<file path="config.mk">
export PLATFORM = ihp-sg13g2
export DESIGN_NAME = rr_arbiter8_flat
export DESIGN_NICKNAME = d
export VERILOG_FILES = /design/src/rtl/rr_arbiter8_pkg.sv /design/src/rtl/rr_arbiter8_if.sv /design/src/rtl/rr_arbiter8_enc.sv /design/src/rtl/rr_arbiter8.sv /design/src/flat_wrapper.sv
export SDC_FILE = /design/constraint.sdc
export NUM_CORES = 1
export LEC_CHECK = 0
export ABC_AREA = 1
export BUFFER_PORTS_ARGS = -buffer_cell sg13g2_buf_1
export CELL_PAD_IN_SITES_DETAIL_PLACEMENT = 1
export CELL_PAD_IN_SITES_GLOBAL_PLACEMENT = 2
export CORE_ASPECT_RATIO = 0.7
export CORE_MARGIN = 30
export CORE_UTILIZATION = 35
export CTS_CLUSTER_DIAMETER = 30
export CTS_CLUSTER_SIZE = 5
export DETAILED_ROUTE_END_ITERATION = 10
export PLACE_DENSITY_LB_ADDON = 0.12
export SETUP_SLACK_MARGIN = 0.05
export SYNTH_ARGS = -nofsm -noshare
export SYNTH_HDL_FRONTEND = slang
export SYNTH_SLANG_ARGS = --single-unit
</file>
<file path="constraint.sdc">
create_clock -name clk -period 2.7 [get_ports clk]
set_clock_uncertainty 0.2 [all_clocks]
set_input_delay 0.405 -clock clk [delete_from_list [all_inputs] [get_ports clk]]
set_output_delay 0.405 -clock clk [all_outputs]
set_load 0.01 [all_outputs]
</file>
<file path="src/rtl/rr_arbiter8_pkg.sv">
// Shared widths, FSM state type and vector rotation helper for rr_arbiter8.
// Latency: n/a (declarations only).
// Backpressure: n/a.
package rr_arb_pkg;

    localparam int N_REQ = 8;
    localparam int IDX_W = 3;

    typedef enum logic [0:0] {
        IDLE = 1'b0,
        BUSY = 1'b1
    } state_t;

    // Rotate right by sh: result bit i is v[(i + sh) mod N_REQ], so bit 0 of
    // the result corresponds to requester sh.
    function automatic logic [N_REQ-1:0] rot_vec(input logic [N_REQ-1:0] v,
                                                 input logic [IDX_W-1:0] sh);
        logic [N_REQ-1:0] r;
        logic [IDX_W-1:0] k;
        r = '0;
        for (int i = 0; i < N_REQ; i++) begin
            k    = IDX_W'(i) + sh;
            r[i] = v[k];
        end
        return r;
    endfunction

endpackage

</file>
<file path="src/rtl/rr_arbiter8_if.sv">
// Request/grant bundle between eight requesters and the round-robin arbiter.
// Latency: n/a (wires only).
// Backpressure: none; grant holding is the only flow control.
// Ports: req, mask, done (requester side) ; gnt, gnt_idx, gnt_valid, timeout (arbiter side).
interface rr_arbiter8_if;
    import rr_arb_pkg::*;

    logic [N_REQ-1:0] req;
    logic [N_REQ-1:0] mask;
    logic             done;
    logic [N_REQ-1:0] gnt;
    logic [IDX_W-1:0] gnt_idx;
    logic             gnt_valid;
    logic             timeout;

    modport master (
        output req, mask, done,
        input  gnt, gnt_idx, gnt_valid, timeout
    );

    modport slave (
        input  req, mask, done,
        output gnt, gnt_idx, gnt_valid, timeout
    );

endinterface

</file>
<file path="src/rtl/rr_arbiter8_enc.sv">
// One-hot to binary index encoder for the 8-bit grant vector.
// Latency: combinational.
// Backpressure: none.
// Ports: vec (one-hot or zero in), idx (binary index, 0 for zero vec), vld (vec nonzero).
module onehot_enc8
    import rr_arb_pkg::*;
(
    input  logic [N_REQ-1:0] vec,
    output logic [IDX_W-1:0] idx,
    output logic             vld
);

    // OR of indices is exact for one-hot input and yields 0 for an empty vector.
    always_comb begin
        idx = '0;
        for (int i = 0; i < N_REQ; i++) begin
            if (vec[i]) begin
                idx = idx | IDX_W'(i);
            end
        end
    end

    assign vld = |vec;

endmodule

</file>
<file path="src/rtl/rr_arbiter8.sv">
// Eight-way round-robin arbiter with done/drop/hold-limit release.
// Latency: grant registered one edge after a nonzero effective request; release one edge after its cause.
// Backpressure: a grant is held until done, request drop/mask, or MAX_HOLD cycles; one idle cycle between grants.
// Ports: clk, rst (async active-high), bus (slave side of rr_arbiter8_if).
module rr_arbiter8
    import rr_arb_pkg::*;
#(
    parameter int MAX_HOLD = 16
) (
    input  logic           clk,
    input  logic           rst,
    rr_arbiter8_if.slave   bus
);

    localparam int               CNT_W    = (MAX_HOLD < 1) ? 1 : $clog2(MAX_HOLD + 1);
    localparam logic [CNT_W-1:0] CNT_LAST = (MAX_HOLD < 1) ? '0 : CNT_W'(MAX_HOLD - 1);
    localparam bit               TO_EN    = (MAX_HOLD > 0);

    state_t           state;
    logic [IDX_W-1:0] ptr;
    logic [CNT_W-1:0] cnt;
    logic [N_REQ-1:0] gnt_q;
    logic [IDX_W-1:0] idx_q;
    logic             vld_q;
    logic             to_q;

    logic [N_REQ-1:0] eff;
    logic [N_REQ-1:0] rot;
    logic [N_REQ-1:0] pick;
    logic [N_REQ-1:0] win;
    logic [IDX_W-1:0] unrot_sh;
    logic             rel_done;
    logic             rel_drop;
    logic             rel_to;
    logic             rel;
    logic [N_REQ-1:0] gnt_nxt;
    logic [IDX_W-1:0] idx_nxt;
    logic             vld_nxt;

    assign eff = bus.req & ~bus.mask;

    // Rotate so the pointer position lands on bit 0, take the lowest set bit,
    // then rotate back by -ptr to recover the requester position.
    assign rot      = rot_vec(eff, ptr);
    assign pick     = rot & (~rot + {{(N_REQ-1){1'b0}}, 1'b1});
    assign unrot_sh = ~ptr + {{(IDX_W-1){1'b0}}, 1'b1};
    assign win      = rot_vec(pick, unrot_sh);

    assign rel_done = bus.done;
    assign rel_drop = ~eff[idx_q];
    assign rel_to   = TO_EN && (cnt == CNT_LAST);
    assign rel      = (state == BUSY) && (rel_done || rel_drop || rel_to);

    always_comb begin
        gnt_nxt = gnt_q;
        if (state == IDLE) begin
            gnt_nxt = win;
        end else if (rel) begin
            gnt_nxt = '0;
        end
    end

    onehot_enc8 u_enc (
        .vec (gnt_nxt),
        .idx (idx_nxt),
        .vld (vld_nxt)
    );

    always_ff @(posedge clk or posedge rst) begin
        if (rst) begin
            state <= IDLE;
            ptr   <= '0;
            cnt   <= '0;
            gnt_q <= '0;
            idx_q <= '0;
            vld_q <= 1'b0;
            to_q  <= 1'b0;
        end else begin
            gnt_q <= gnt_nxt;
            idx_q <= idx_nxt;
            vld_q <= vld_nxt;
            // Done or drop take precedence: a hold-limit release only pulses
            // timeout when it is the sole cause.
            to_q  <= (state == BUSY) && rel_to && !rel_done && !rel_drop;
            case (state)
                IDLE: begin
                    if (vld_nxt) begin
                        state <= BUSY;
                        cnt   <= '0;
                    end
                end
                BUSY: begin
                    if (rel) begin
                        state <= IDLE;
                        ptr   <= idx_q + {{(IDX_W-1){1'b0}}, 1'b1};
                        cnt   <= '0;
                    end else begin
                        cnt   <= cnt + {{(CNT_W-1){1'b0}}, 1'b1};
                    end
                end
                default: state <= IDLE;
            endcase
        end
    end

    assign bus.gnt       = gnt_q;
    assign bus.gnt_idx   = idx_q;
    assign bus.gnt_valid = vld_q;
    assign bus.timeout   = to_q;

endmodule

</file>
<file path="src/flat_wrapper.sv">
// flat-port wrapper written by rule: the top's interface ports become plain ports
module rr_arbiter8_flat import rr_arb_pkg::*;
#(
    parameter int MAX_HOLD = 16
)
  (clk, rst, bus_req, bus_mask, bus_done, bus_gnt, bus_gnt_idx, bus_gnt_valid, bus_timeout);
  rr_arbiter8_if bus_i ();
  input  logic clk;
  input  logic rst;
  input wire logic [$bits(bus_i.req)-1:0] bus_req;
  input wire logic [$bits(bus_i.mask)-1:0] bus_mask;
  input wire logic [$bits(bus_i.done)-1:0] bus_done;
  output wire logic [$bits(bus_i.gnt)-1:0] bus_gnt;
  output wire logic [$bits(bus_i.gnt_idx)-1:0] bus_gnt_idx;
  output wire logic [$bits(bus_i.gnt_valid)-1:0] bus_gnt_valid;
  output wire logic [$bits(bus_i.timeout)-1:0] bus_timeout;
  assign bus_i.req = bus_req;
  assign bus_i.mask = bus_mask;
  assign bus_i.done = bus_done;
  assign bus_gnt = bus_i.gnt;
  assign bus_gnt_idx = bus_i.gnt_idx;
  assign bus_gnt_valid = bus_i.gnt_valid;
  assign bus_timeout = bus_i.timeout;
  rr_arbiter8 #(.MAX_HOLD(MAX_HOLD)) u_core (.clk(clk), .rst(rst), .bus(bus_i));
endmodule
</file>
Word level (Yosys, flattened, before mapping)
Index checks and enable logic that the tools add are counted.
{"block": "word_totals", "reg_bits": 22, "input_bits": 19, "output_inout_bits": 13}
{"block": "op_classes", "n_eq_ne": 2, "reduce_logical": 9, "mux": 49, "n_addsub": 18, "n_lt_le_gt_ge": 17, "bitwise_logic": 7}
{"cell": "3-bit by 4-bit < comparator with 1-bit output, second input constant", "n": 17}
{"cell": "1-bit binary-select mux with 3-bit select", "n": 17}
{"cell": "3-bit adder, first input constant", "n": 8}
{"cell": "1-bit two-way mux", "n": 20}
{"cell": "8-bit AND", "n": 2}
{"cell": "8-bit two-way mux", "n": 2}
{"cell": "8-bit inverter", "n": 2}
{"cell": "2-bit by 3-bit adder with 3-bit output, first input constant", "n": 4}
{"cell": "3-bit two-way mux", "n": 4}
{"cell": "5-bit two-way mux", "n": 2}
{"cell": "5-bit one-hot mux with 2 select lines", "n": 1}
{"cell": "8-bit by 1-bit adder with 8-bit output, second input constant", "n": 1}
{"cell": "8-bit OR reduction", "n": 1}
{"cell": "1-bit by 3-bit adder with 3-bit output, first input constant", "n": 2}
{"cell": "3-bit by 1-bit adder with 3-bit output, second input constant", "n": 2}
{"cell": "5-bit by 1-bit adder with 5-bit output, second input constant", "n": 1}
{"cell": "5-bit by 4-bit equality test with 1-bit output, second input constant", "n": 1}
{"cell": "1-bit logical AND", "n": 4}
{"cell": "2-bit two-way mux", "n": 2}
{"cell": "3-bit inverter", "n": 1}
{"cell": "1-bit logical OR", "n": 2}
{"cell": "2-bit by 1-bit inequality test with 1-bit output, second input constant", "n": 1}
{"cell": "1-bit inverter", "n": 2}
{"cell": "1-bit one-hot mux with 2 select lines", "n": 1}
{"cell": "2 further kinds", "n": 2}

Depth between registers and ports, before layout
Gate-level depths: netlist (run 1).
{"block": "logic_depth", "word_depth": 17, "ltp_mapped": 22, "depth_no_buf": 22}

Hierarchy
Synthesis (run 1) repeated with hierarchy kept, for this count alone.
{"block": "unflattened", "cells_unflattened": 270, "hier_area_um2": 3207.9}
{"mod": "rr_arbiter8", "seq_area_each_um2": 1077.8, "n_inst": 1, "cells_per_inst": 253, "area_each_um2": 3055.4}
{"mod": "onehot_enc8", "seq_area_each_um2": 0.0, "n_inst": 1, "cells_per_inst": 17, "area_each_um2": 152.4}

Worst setup path after synthesis (run 1)
Ideal clock, no wire load.
{"block": "synth_timing", "kind": "in2reg", "startpoint": "in bus_req[0]", "endpoint": "reg u_core.cnt[1]", "stages": 22, "setup_slack_ns": 0.744, "required_ns": 2.380, "t_arrival_ns": 1.637, "cell_sequence": "inv_1 -> nor2_1 -> nand2_1 -> nand3_1 -> nand2_1 -> nand2_1 -> nand2_1 -> inv_1 -> nor2_1 -> inv_1 -> nor2_1 -> nor2b_1 -> nor2_1 -> a21oi_1 -> a21oi_1 -> nand2_2 -> nand2_2 -> nor2_2 -> nand2_2 -> nor2_2 -> nand3_1 -> nand2_1"}
{"block": "synth_via", "elab_chain_cells": 11, "word_cells_on_any_way": 48, "cone_classes": "1 x add/sub; 1 x eq/ne; 38 x mux; 4 x bitwise; 4 x reduce/logical"}
{"element": "start, declared", "line": "flat_wrapper.sv:10", "source": "input wire logic [$bits(bus_i.req)-1:0] bus_req;"}
{"element": "8-bit AND (*)", "line": "rr_arbiter8.sv:40", "source": "assign eff = bus.req & ~bus.mask;"}
{"element": "1-bit binary-select mux with 3-bit select, on equally long branches", "line": "rr_arbiter8_pkg.sv:23, rr_arbiter8.sv:50"}
{"element": "1-bit two-way mux, on equally long branches", "line": "rr_arbiter8_pkg.sv:23, rr_arbiter8.sv:50"}
{"element": "8-bit inverter / 1-bit inverter (equally long branches)", "line": "rr_arbiter8.sv:45, rr_arbiter8.sv:50"}
{"element": "8-bit by 1-bit adder with 8-bit output / 1-bit logical OR (equally long branches)", "line": "rr_arbiter8.sv:45, rr_arbiter8.sv:52"}
{"element": "8-bit AND / 1-bit logical OR (equally long branches)", "line": "rr_arbiter8.sv:45, rr_arbiter8.sv:52"}
{"element": "1-bit binary-select mux with 3-bit select / 1-bit logical AND (equally long branches)", "line": "rr_arbiter8_pkg.sv:23, rr_arbiter8.sv:52"}
{"element": "1-bit two-way mux (implied by the code) / 8-bit two-way mux (equally long branches)", "line": "rr_arbiter8_pkg.sv:23, rr_arbiter8.sv:58"}
{"element": "8-bit two-way mux (*)", "line": "rr_arbiter8.sv:56", "source": "if (state == IDLE) begin"}
{"element": "via u_core.gnt_nxt[6]", "line": "rr_arbiter8.sv:36", "source": "logic [N_REQ-1:0] gnt_nxt;"}
{"element": "8-bit OR reduction (*)", "line": "rr_arbiter8_enc.sv:23", "source": "assign vld = |vec;"}
{"element": "2-bit by 1-bit inequality test with 1-bit output (no source line) (*)"}
{"element": "end signal, assigned", "line": "rr_arbiter8.sv:98", "source": "cnt <= cnt + {{(CNT_W-1){1'b0}}, 1'b1};"}
{"element": "end, declared", "line": "rr_arbiter8.sv:21", "source": "logic [CNT_W-1:0] cnt;"}
Mark *: on every way through the listed nets, which the timed path passes. The rest lies on a longest branch. The select of a mux whose other input is x is not followed.
A chain may end at the register's enable or synchronous reset.

Worst setup path after layout (run 1)
{"block": "layout_timing", "startpoint": "reg u_core.ptr[0]", "endpoint": "reg u_core.cnt[1]"}
{"block": "layout_via", "elab_chain_cells": 11, "word_cells_on_any_way": 54, "cone_classes": "16 x add/sub; 1 x eq/ne; 33 x mux; 3 x bitwise; 1 x reduce/logical"}
{"element": "start, declared", "line": "rr_arbiter8.sv:20", "source": "logic [IDX_W-1:0] ptr;"}
{"element": "start signal, assigned", "line": "rr_arbiter8.sv:95", "source": "ptr <= idx_q + {{(IDX_W-1){1'b0}}, 1'b1};"}
{"element": "1-bit by 3-bit adder with 3-bit output (tied with other cells)", "line": "rr_arbiter8_pkg.sv:22", "source": "k = IDX_W'(i) + sh;"}
{"element": "1-bit binary-select mux with 3-bit select", "line": "rr_arbiter8_pkg.sv:23", "source": "r[i] = v[k];"}
{"element": "1-bit two-way mux (implied by the code)", "line": "rr_arbiter8_pkg.sv:23"}
{"element": "8-bit inverter", "line": "rr_arbiter8.sv:45", "source": "assign pick = rot & (~rot + {{(N_REQ-1){1'b0}}, 1'b1});"}
{"element": "8-bit by 1-bit adder with 8-bit output", "line": "rr_arbiter8.sv:45"}
{"element": "8-bit AND", "line": "rr_arbiter8.sv:45"}
{"element": "1-bit binary-select mux with 3-bit select (*)", "line": "rr_arbiter8_pkg.sv:23"}
{"element": "1-bit two-way mux (implied by the code) (*)", "line": "rr_arbiter8_pkg.sv:23"}
{"element": "8-bit two-way mux (*)", "line": "rr_arbiter8.sv:56"}
{"element": "via u_core.gnt_nxt[5]", "line": "rr_arbiter8.sv:36"}
{"element": "8-bit OR reduction (*)", "line": "rr_arbiter8_enc.sv:23"}
{"element": "2-bit by 1-bit inequality test with 1-bit output (no source line) (*)"}
Marked as above.

==> results.json, run 1 <==
{
  "status": "finished clean",
  "timing.hold.ws_ns": 0.113,
  "clock.fmax_mhz": 440,
  "rsz0062_at_grt": "false",
  "diodes": 0,
  "grt_max_degree": 9,
  "cpMostUsedCell": "nand3_1",
  "ios": 32,
  "metal2_length_mm": 3.50,
  "r2r_cells": 18,
  "taps": 0,
  "hold_start": "u_core.cnt[3]",
  "reg2reg_slack_ns": 0.43,
  "whs_path_depth": 2,
  "finalHoldViolCount": 0,
  "ctsHtreeMaxLevel": 2,
  "drt-initial-drc-count": 92,
  "drv_fanout": 0,
  "leakagePower_nw": 326,
  "clock_power_share_pct": 7.1,
  "antenna_found_initial": 0,
  "dp_hpwl_mm": 6.71,
  "synth_top_area_share_pct": 32.9,
  "p_int_mw": 1.11,
  "rows": 21,
  "power_switching_uw": 940,
  "synthCells": 269,
  "synth_top_area_cell": "dfrbpq_1",
  "syn_avg_cell_area_sq_um": 12.2,
  "worstPathArrival_ns": 2.15,
  "crit_slowest_cell": "xnor2_1",
  "cap_violations": 0,
  "slew_viol_final": 0,
  "fin_crit_ns": 2.27,
  "fin_tns_setup_ns": 0,
  "path_max_fanout": 7,
  "drive_gt1_share_pct": 11.7,
  "worst-path-buf-inv": 2,
  "grt_pass1_wl_mm": 12.4,
  "die-area_sq_mm": 0.0248,
  "hp-class": "flip-flop to flip-flop",
  "synth-seq-area-share_pct": 32.9,
  "syn_nets": 288,
  "postCtsSetupBuffers": 0,
  "vias": 1867,
  "syn_to_final_growth_pct": 9.30,
  "timing.rr.end": "u_core.cnt[1]",
  "wl_metal3_mm": 4.30,
  "grt_pass1_vias": 2065,
  "power_frac_seq_pct": 32.9,
  "ys_ff_latch": 22,
  "hold_end": "u_core.cnt[3]",
  "syn_area_sq_mm": 0.00328,
  "clock_latency_ns": 0.19,
  "die_h_um": 141,
  "final_net_count": 336,
  "start_util_pct": 35.8,
  "cts_buffer_depth": 2,
  "setup_violations": 0,
  "numCtsBuffers": 5,
  "avgRoutedWirePerCell_um": 24.7,
  "start_kind": "flip-flop",
  "critPathTopFamily": "simple AND/OR/NAND/NOR gates",
  "power_density_mw_per_mm2": 571,
  "cts_tree": "built",
  "cts_resized": 0,
  "first_pass_iters": 4,
  "post-route-drc-count": 0,
  "p_sw_share_pct": 46.0,
  "tightest_slew_ns": 0.291,
  "crit_required_ns": 2.58,
  "peakVddDrop_v": 0.00937,
  "vias_per_cell": 5.89,
  "crit_chain": "buf_1 -> nor2_2 -> xnor2_1 -> inv_2 -> nand3_1 -> nand2_2 -> nor3_2 -> nand4_1 -> nand2_1 -> nand3_1 -> nand3_1 -> nand2_1 -> nand2_2 -> nor2_2 -> nand2_2 -> nor2_2 -> nand3_1 -> nand2_1",
  "synth.area.top_cells": "dfrbpq_1 (33%), nand3_1 (17%), nand2_1 (14%)",
  "die_w_um": 176,
  "r2r-start": "u_core.ptr[0]",
  "postRouteWirelength_mm": 7.82,
  "cts_hold_buf": 0,
  "cts-root-buf": "buf_4",
  "finalCritPeriodShare_pct": 84.2,
  "grt.overflow.total": 0,
  "netlist_top_cells_count": "nand2_1 (64), nand3_1 (61), inv_1 (24)",
  "cts.sinks": 22,
  "synth_most_common_cell": "nand2_1",
  "antenna_left": 0,
  "core_area_sq_mm": 0.00914,
  "synth-main-ff-cell": "dfrbpq_1",
  "yosys_warnings": 1,
  "cp_slowest_stage_delay_ns": 0.25,
  "io_buffers": 31,
  "slew_headroom_pct": 88.4,
  "grt_use_total_pct": 4.34,
  "crit_type": "flip-flop to flip-flop",
  "combPwrFrac_pct": 60.0,
  "path_clk_slew_ns": 0.04,
  "ys_types": 28,
  "wl_metal4_um": 15,
  "cp-end-kind": "flip-flop",
  "routabilityCongestion": 0.509
}
-- kinds of logic after synthesis --
| family | synth area share [%] |
|---|---|
| buffers and inverters | 9.08 |
| AO/OA/AOI/OAI | 5.65 |
| XOR/XNOR | 1.77 |
| multiplexers | 0.609 |
| AND/OR/NAND/NOR | 50.0 |
| flip-flops | 32.9 |
-- worst reg2reg max path, stage delays in order, from the launching register on --
cell and delay, ns:
dfrbpq_1 0.20, buf_1 0.18, nor2_2 0.08, xnor2_1 0.25, inv_2 0.12, nand3_1 0.08
nand2_2 0.09, nor3_2 0.15, nand4_1 0.16, nand2_1 0.08, nand3_1 0.12, nand3_1 0.07
nand2_1 0.07, nand2_2 0.05, nor2_2 0.04, nand2_2 0.04, nor2_2 0.07, nand3_1 0.05
nand2_1 0.06
-- power groups by stage --
stage / Sequential, mW / Clock [mW] / Combinational [mW]
finish: 0.674 / 0.145 / 1.23
detailed placement: 0.681 / 0 / 1.23
floorplan: 0.673 / 0 / 0.943
CTS: 0.674 / 0.150 / 1.24
global route: 0.685 / 0.161 / 1.41
global placement: 0.680 / 0 / 1.23
-- cell type report --
cell class                 count  area (sq um)
sequential                    22          1080
clock inverter                 2          10.9
multi-input combinational    211          1900
clock buffer                   5          72.6
inverter                      30           178
timing repair buffer          47           341
fill                         716          5560
-- how the worst max path moves through the flow --
| stage | start | to | slack (ns) | cells past startpoint |
|---|---|---|---|---|
| after global placement | u_core.ptr[1] | u_core.cnt[1] | 0.33 | 17 |
| after global routing | u_core.ptr[0] | u_core.cnt[1] | 0.16 | 18 |
| after floorplan | bus_req[0] | u_core.cnt[1] | 0.74 | 22 |
| after detailed placement | u_core.ptr[1] | u_core.cnt[3] | 0.32 | 17 |
| after CTS | u_core.ptr[1] | u_core.cnt[1] | 0.30 | 17 |
| final | u_core.ptr[0] | u_core.cnt[1] | 0.43 | 18 |
-- stage by stage --
stage          total power, mW  worst slack [ns]  cell area [sq um]  cells  util, %
3_3_place_gp              1.91             0.333               3480    308     38.1
5_1_grt                   2.25             0.159               3580    317     39.2
4_1_cts                   2.06             0.299               3570    315     39.0
3_5_place_dp              1.91             0.323               3480    308     38.1
6_report                  2.05             0.425               3580    317     39.2
2_1_floorplan             1.62             0.744               3280    269        -
-- flip-flops by register name, summed over array words and instances (netlist names) --
signal / cells
u_core.bus.gnt: 8
u_core.cnt: 5
u_core.bus.gnt_idx: 3
u_core.ptr: 3
u_core.bus.gnt_valid: 1
u_core.bus.timeout: 1
u_core.state: 1
-- metal layers --
metal | up-vias | track usage (%) | share of wire, %
Metal4 | 0 | 0 | 0.19
Metal5 | - | 0 | 0
Metal2 | 863 | 8.61 | 45
Metal1 | 1002 | - | -
Metal3 | 2 | 8.69 | 55
-- layout by cell type (no fill, tap or decap), types with 6 or more instances in the layout --
| cell | n |
|---|---|
| nand2_1 | 64 |
| nand3_1 | 61 |
| buf_1 | 47 |
| inv_1 | 26 |
| dfrbpq_1 | 22 |
| nand2_2 | 16 |
| a21oi_1 | 13 |
| nor2_1 | 9 |
| nand4_1 | 8 |
| nor2_2 | 6 |
| nand2b_1 | 6 |
| o21ai_1 | 6 |
No activity file was read; power rests on OpenSTA's default activity.
==> run 2, diff against run 1 <==
==> constraint.sdc (replaced) <==
create_clock -name clk -period 2.2 [get_ports clk]
set_clock_uncertainty 0.2 [all_clocks]
set_input_delay 0.33 -clock clk [delete_from_list [all_inputs] [get_ports clk]]
set_output_delay 0.33 -clock clk [all_outputs]
set_load 0.01 [all_outputs]
==> run 2 against run 1 <==
  * Design area rose by 8.1%
  * Count of clock-buffer cells in the layout unchanged
  * Global-route usage is 0.19 points higher
  * Critical endpoint unchanged
==> results.json, run 2 (same netlist as run 1, synthesis figures left out) <==
{
  "status": "finished clean",
  "die_w_um": 176,
  "startpoint": "u_core.ptr[0]",
  "routabilityCongestion": 0.513,
  "path_clk_slew_ns": 0.04,
  "die_h_um": 141,
  "postRouteWirelength_mm": 8.45,
  "avgRoutedWirePerCell_um": 24.4,
  "grt.overflow.total": 0,
  "layout_common_cells": "buf_1 (75), nand3_1 (61), nand2_1 (54), inv_1 (26), nand2_2 (26)",
  "fin_crit_ns": 2.16,
  "worst-path-buf-inv": 2,
  "finalHoldViolCount": 0,
  "dp_hpwl_mm": 7.10,
  "cts-root-buf": "buf_4",
  "start_util_pct": 35.8,
  "core_area_sq_mm": 0.00914,
  "diodes": 0,
  "timing.rr.end": "u_core.cnt[1]",
  "fillerInstances": 725,
  "grt_use_total_pct": 4.53,
  "worstPathArrival_ns": 2.03,
  "crit_chain": "nand2_2 -> nor2b_2 -> inv_4 -> nand2_2 -> nand3_1 -> nand2_2 -> nand2_2 -> nor3_2 -> nand4_1 -> buf_1 -> nand2_2 -> nand3_1 -> nand3_1 -> nand2_1 -> nand2_2 -> nor2_2 -> nand2_2 -> nor2_2 -> nand3_1 -> nand2_1",
  "grt_pass1_vias": 2147,
  "grt_max_degree": 9,
  "cts.sinks": 22,
  "cpMostUsedCell": "nand2_2",
  "grt_pass1_wl_mm": 13.0,
  "numCtsBuffers": 5,
  "finalCritPeriodShare_pct": 98.0,
  "fin_util_pct": 42.3,
  "largest_register_ffs": 8,
  "vias": 1955,
  "clock.fmax_mhz": 464,
  "start_kind": "flip-flop",
  "r2r_cells": 20,
  "rows": 21,
  "slew_headroom_pct": 91.2,
  "reg2reg_slack_ns": 0.04,
  "hp-class": "flip-flop to flip-flop",
  "crit_type": "flip-flop to flip-flop",
  "drt-initial-drc-count": 64,
  "cts_tree": "built",
  "cp-end-kind": "flip-flop",
  "final_common_cell": "buf_1",
  "rsz0062_at_grt": "true",
  "ios": 32,
  "timing.hold.ws_ns": 0.105,
  "cts_buffer_depth": 2,
  "syn_to_final_growth_pct": 18.2,
  "cap_violations": 0,
  "drv_fanout": 0,
  "post-route-drc-count": 0,
  "whs_path_depth": 2,
  "tightest_slew_ns": 0.222,
  "vias_per_cell": 5.63,
  "path_max_fanout": 7,
  "hold_end": "u_core.cnt[1]",
  "antenna_left": 0,
  "io_buffers": 31,
  "slew_viol_final": 0,
  "hold_start": "u_core.cnt[1]",
  "cp_slowest_stage_delay_ns": 0.23,
  "crit_required_ns": 2.08,
  "clock_latency_ns": 0.19,
  "cts_hold_buf": 0,
  "r2r-start": "u_core.ptr[0]",
  "drive_gt1_share_pct": 14.7,
  "setup_violations": 0,
  "ctsHtreeMaxLevel": 2,
  "final_net_count": 366,
  "critPathTopFamily": "simple AND/OR/NAND/NOR gates",
  "taps": 0,
  "first_pass_iters": 4,
  "crit_slowest_cell": "dfrbpq_2",
  "antenna_found_initial": 0,
  "die-area_sq_mm": 0.0248
}
run 2: what timing repair did:
item                                    CTS  global route
setup buffers                             0            11
pin swaps                                 2            14
endpoints found under the hold margin     0             0
resized for setup                         2            10
endpoints found under the setup margin    7             9
run 2: worst max-delay path by stage:
stage	slack, ns	depth (start not counted)	to
finish	0.04	20	u_core.cnt[1]
global route	-0.15	21	u_core.cnt[1]
global placement	-0.03	21	u_core.cnt[0]
detailed placement	-0.04	22	u_core.cnt[3]
floorplan	0.32	20	u_core.cnt[3]
CTS	0.06	21	u_core.cnt[1]
run 2: worst min-delay path: cells and delay by family, from the launching register on:
| kind | cells | cell delay [ns] |
|---|---|---|
| flip-flops | 1 | 0.19 |
| AND/OR/NAND/NOR | 2 | 0.08 |
run 2: cell type report:
| cell class | instances | area (sq um) | area share, % |
|---|---|---|---|
| multi-input cells | 211 | 1940 | 50.0 |
| repair buffers | 77 | 591 | 15.3 |
| clock buffers | 5 | 72.6 | 1.87 |
| flip-flops and latches | 22 | 1080 | 27.9 |
| inverters | 30 | 178 | 4.59 |
| clock inverters | 2 | 10.9 | 0.281 |
run 2: layer usage:
metal	vias up	global-route usage (%)	part of all wire, %	routed length, um
Metal1	1063	-	-	-
Metal2	888	9.23	47	3970
Metal3	4	8.87	53	4470
Metal4	0	0	0.12	10
Metal5	-	0	0	0
run 2: through the flow:
step	instances	setup WS [ns]	instance area, sq um	TNS, ns
floorplan	269	0.316	3280	0
global placement	330	-0.0282	3680	-0.0676
detailed placement	330	-0.0410	3680	-0.199
CTS	337	0.0561	3760	0
global route	347	-0.145	3870	-0.953
finish	347	0.0448	3870	0
Power of run 2 is not shown: default switching activity piles up to over one toggle a cycle in this logic, so the estimate is an artifact.
==> run 3, diff against run 2 <==
--- a/config.mk
+++ b/config.mk
@@ -15,7 +15,7 @@
 export CTS_CLUSTER_DIAMETER = 30
 export CTS_CLUSTER_SIZE = 5
 export DETAILED_ROUTE_END_ITERATION = 10
-export PLACE_DENSITY_LB_ADDON = 0.12
+export PLACE_DENSITY_LB_ADDON = 0.1
 export SETUP_SLACK_MARGIN = 0.05
 export SYNTH_ARGS = -nofsm -noshare
 export SYNTH_HDL_FRONTEND = slang
==> run 3 against run 2 <==
  * Critical path depth decreased by 1
  * Via count grew 0.82%
  * Wire length is 1.3% lower
  * Highest routed layer unchanged
  * Sequential cell count is the same
  * Largest cell class unchanged
  * Sequential share of layout area decreased by 1.2 points
  * Fmax increased by 1.9%
  * Count of clock-buffer cells in the layout stayed put
  * Non-clock buffer count increased by 10
  * Global-route usage is 0.11 points lower
  * First-iteration DRC count is 42% higher
  * Die area unchanged
==> results.json, run 3 (same netlist as run 1, synthesis figures left out) <==
{
  "reg2reg_slack_ns": 0.09,
  "core_area_sq_mm": 0.00914,
  "fin_crit_ns": 2.11,
  "ios": 32,
  "multi_input_area_sq_mm": 0.00199,
  "path_max_fanout": 7,
  "dp_hpwl_mm": 6.93,
  "vias_per_cell": 5.52,
  "seqCellArea_sq_mm": 0.00108,
  "syn_to_final_growth_pct": 23.5,
  "hp-class": "flip-flop to flip-flop",
  "crit_chain": "nand2_2 -> nor2b_2 -> buf_8 -> nand2_1 -> nand3_1 -> nand2_2 -> nand2_2 -> nor3_2 -> nand3_1 -> o21ai_1 -> nand2_1 -> nand3_1 -> nand2_2 -> nand2_2 -> nor2_2 -> nand2_2 -> nor2_2 -> nand3_1 -> nand2_1",
  "metal2_length_mm": 3.96,
  "grt_use_total_pct": 4.41,
  "clock.fmax_mhz": 473,
  "io_buffers": 31,
  "critPathTopFamily": "simple AND/OR/NAND/NOR gates",
  "avgRoutedWirePerCell_um": 23.4,
  "slew_headroom_pct": 91.1,
  "cp_slowest_stage_delay_ns": 0.24,
  "cap_violations": 0,
  "status": "finished clean",
  "tightest_slew_ns": 0.224,
  "cts.sinks": 22,
  "grt_max_degree": 9,
  "timing.hold.ws_ns": 0.109,
  "timing.rr.end": "u_core.cnt[1]",
  "drt-initial-drc-count": 91,
  "crit_type": "flip-flop to flip-flop",
  "antenna_left": 0,
  "startpoint": "u_core.ptr[0]",
  "fillerInstances": 718,
  "final_net_count": 376,
  "drv_fanout": 0,
  "die-area_sq_mm": 0.0248,
  "routabilityCongestion": 0.506,
  "r2r-start": "u_core.ptr[0]",
  "clock_latency_ns": 0.19,
  "crit_slowest_cell": "dfrbpq_2",
  "grt.overflow.total": 0,
  "antenna_found_initial": 0,
  "path_clk_slew_ns": 0.04,
  "r2r_cells": 19,
  "cts_buffer_depth": 2,
  "die_h_um": 141,
  "endpoint": "u_core.cnt[1]",
  "post-route-drc-count": 0,
  "drive_gt1_share_pct": 19.6,
  "taps": 0,
  "worst-path-buf-inv": 1,
  "postRouteWirelength_mm": 8.34,
  "die_w_um": 176,
  "worstPathArrival_ns": 1.99,
  "diodes": 0,
  "slew_viol_final": 0,
  "grt_pass1_wl_mm": 12.6,
  "start_util_pct": 35.8,
  "crit_required_ns": 2.07,
  "rows": 21,
  "vias": 1971,
  "cpMostUsedCell": "nand2_2",
  "layout_common_cells": "buf_1 (80), nand3_1 (61), nand2_1 (49), nand2_2 (31), inv_1 (25)",
  "grt_pass1_vias": 2142,
  "setup_violations": 0,
  "wl_metal3_mm": 4.36,
  "wl_metal4_um": 20,
  "cts_tree": "built",
  "start_kind": "flip-flop",
  "ctsHtreeMaxLevel": 2,
  "first_pass_iters": 4,
  "cts-root-buf": "buf_4",
  "finalHoldViolCount": 0,
  "largest_register_ffs": 8,
  "final_common_cell": "buf_1",
  "finalCritPeriodShare_pct": 96.1,
  "worstSetupPathDepth": 19,
  "rsz0062_at_grt": "true",
  "numCtsBuffers": 5,
  "cp-end-kind": "flip-flop"
}
run 3: changes by cell type in the layout (fill, tap and decap cells not counted), sizes merged:
cell	before	now
buf	82	92
run 3: through the flow:
stage          setup TNS, ns  util, %  instance area (sq um)  cells  setup slack, ns
5_1_grt               -0.418     44.3                   4050    357          -0.0740
3_5_place_dp          -0.130     40.5                   3710    336          -0.0292
2_1_floorplan              0        -                   3280    269            0.316
4_1_cts                    0     41.5                   3790    343           0.0655
6_report                   0     44.3                   4050    357           0.0857
3_3_place_gp         -0.0812     40.5                   3710    336          -0.0258
run 3: worst min-delay path: stages (launching register included):
cell	delay [ns]
dfrbpq_1	0.19
nand3_1	0.04
nand2_1	0.04
run 3: worst min-delay path by stage:
stage,start,endpoint,slack [ns],cells past startpoint
after global placement,u_core.cnt[3],u_core.cnt[3],0.1,2
after floorplan,u_core.cnt[3],u_core.cnt[3],0.08,2
after detailed placement,u_core.cnt[4],u_core.cnt[4],0.11,2
after global routing,u_core.cnt[1],u_core.cnt[1],0.13,2
after CTS,u_core.cnt[4],u_core.cnt[4],0.12,2
final,u_core.cnt[3],u_core.cnt[3],0.11,2
run 3: layer usage:
metal   up-vias  GRT usage (%)  part of all wire, %
Metal1     1081              -                    -
Metal2      885           8.90                   48
Metal3        5           8.72                   52
Metal4        0              0                 0.24
Metal5        -              0                    0
run 3: cell type report:
class / count / area share, %
Multi-Input combinational cell: 211 / 49.2
Clock inverter: 2 / 0.269
Clock buffer: 5 / 1.79
Timing Repair Buffer: 87 / 17.3
Inverter: 30 / 4.71
Sequential cell: 22 / 26.7
run 3: what timing repair did:
action | 4_1_cts | 5_1_grt
setup endpoints to repair | 6 | 10
pin swaps | 1 | 33
setup buffers | 0 | 15
hold buffers | 0 | 0
gates resized for setup | 2 | 32
cloned | 0 | 0
Power of run 3 is left out for the same reason.
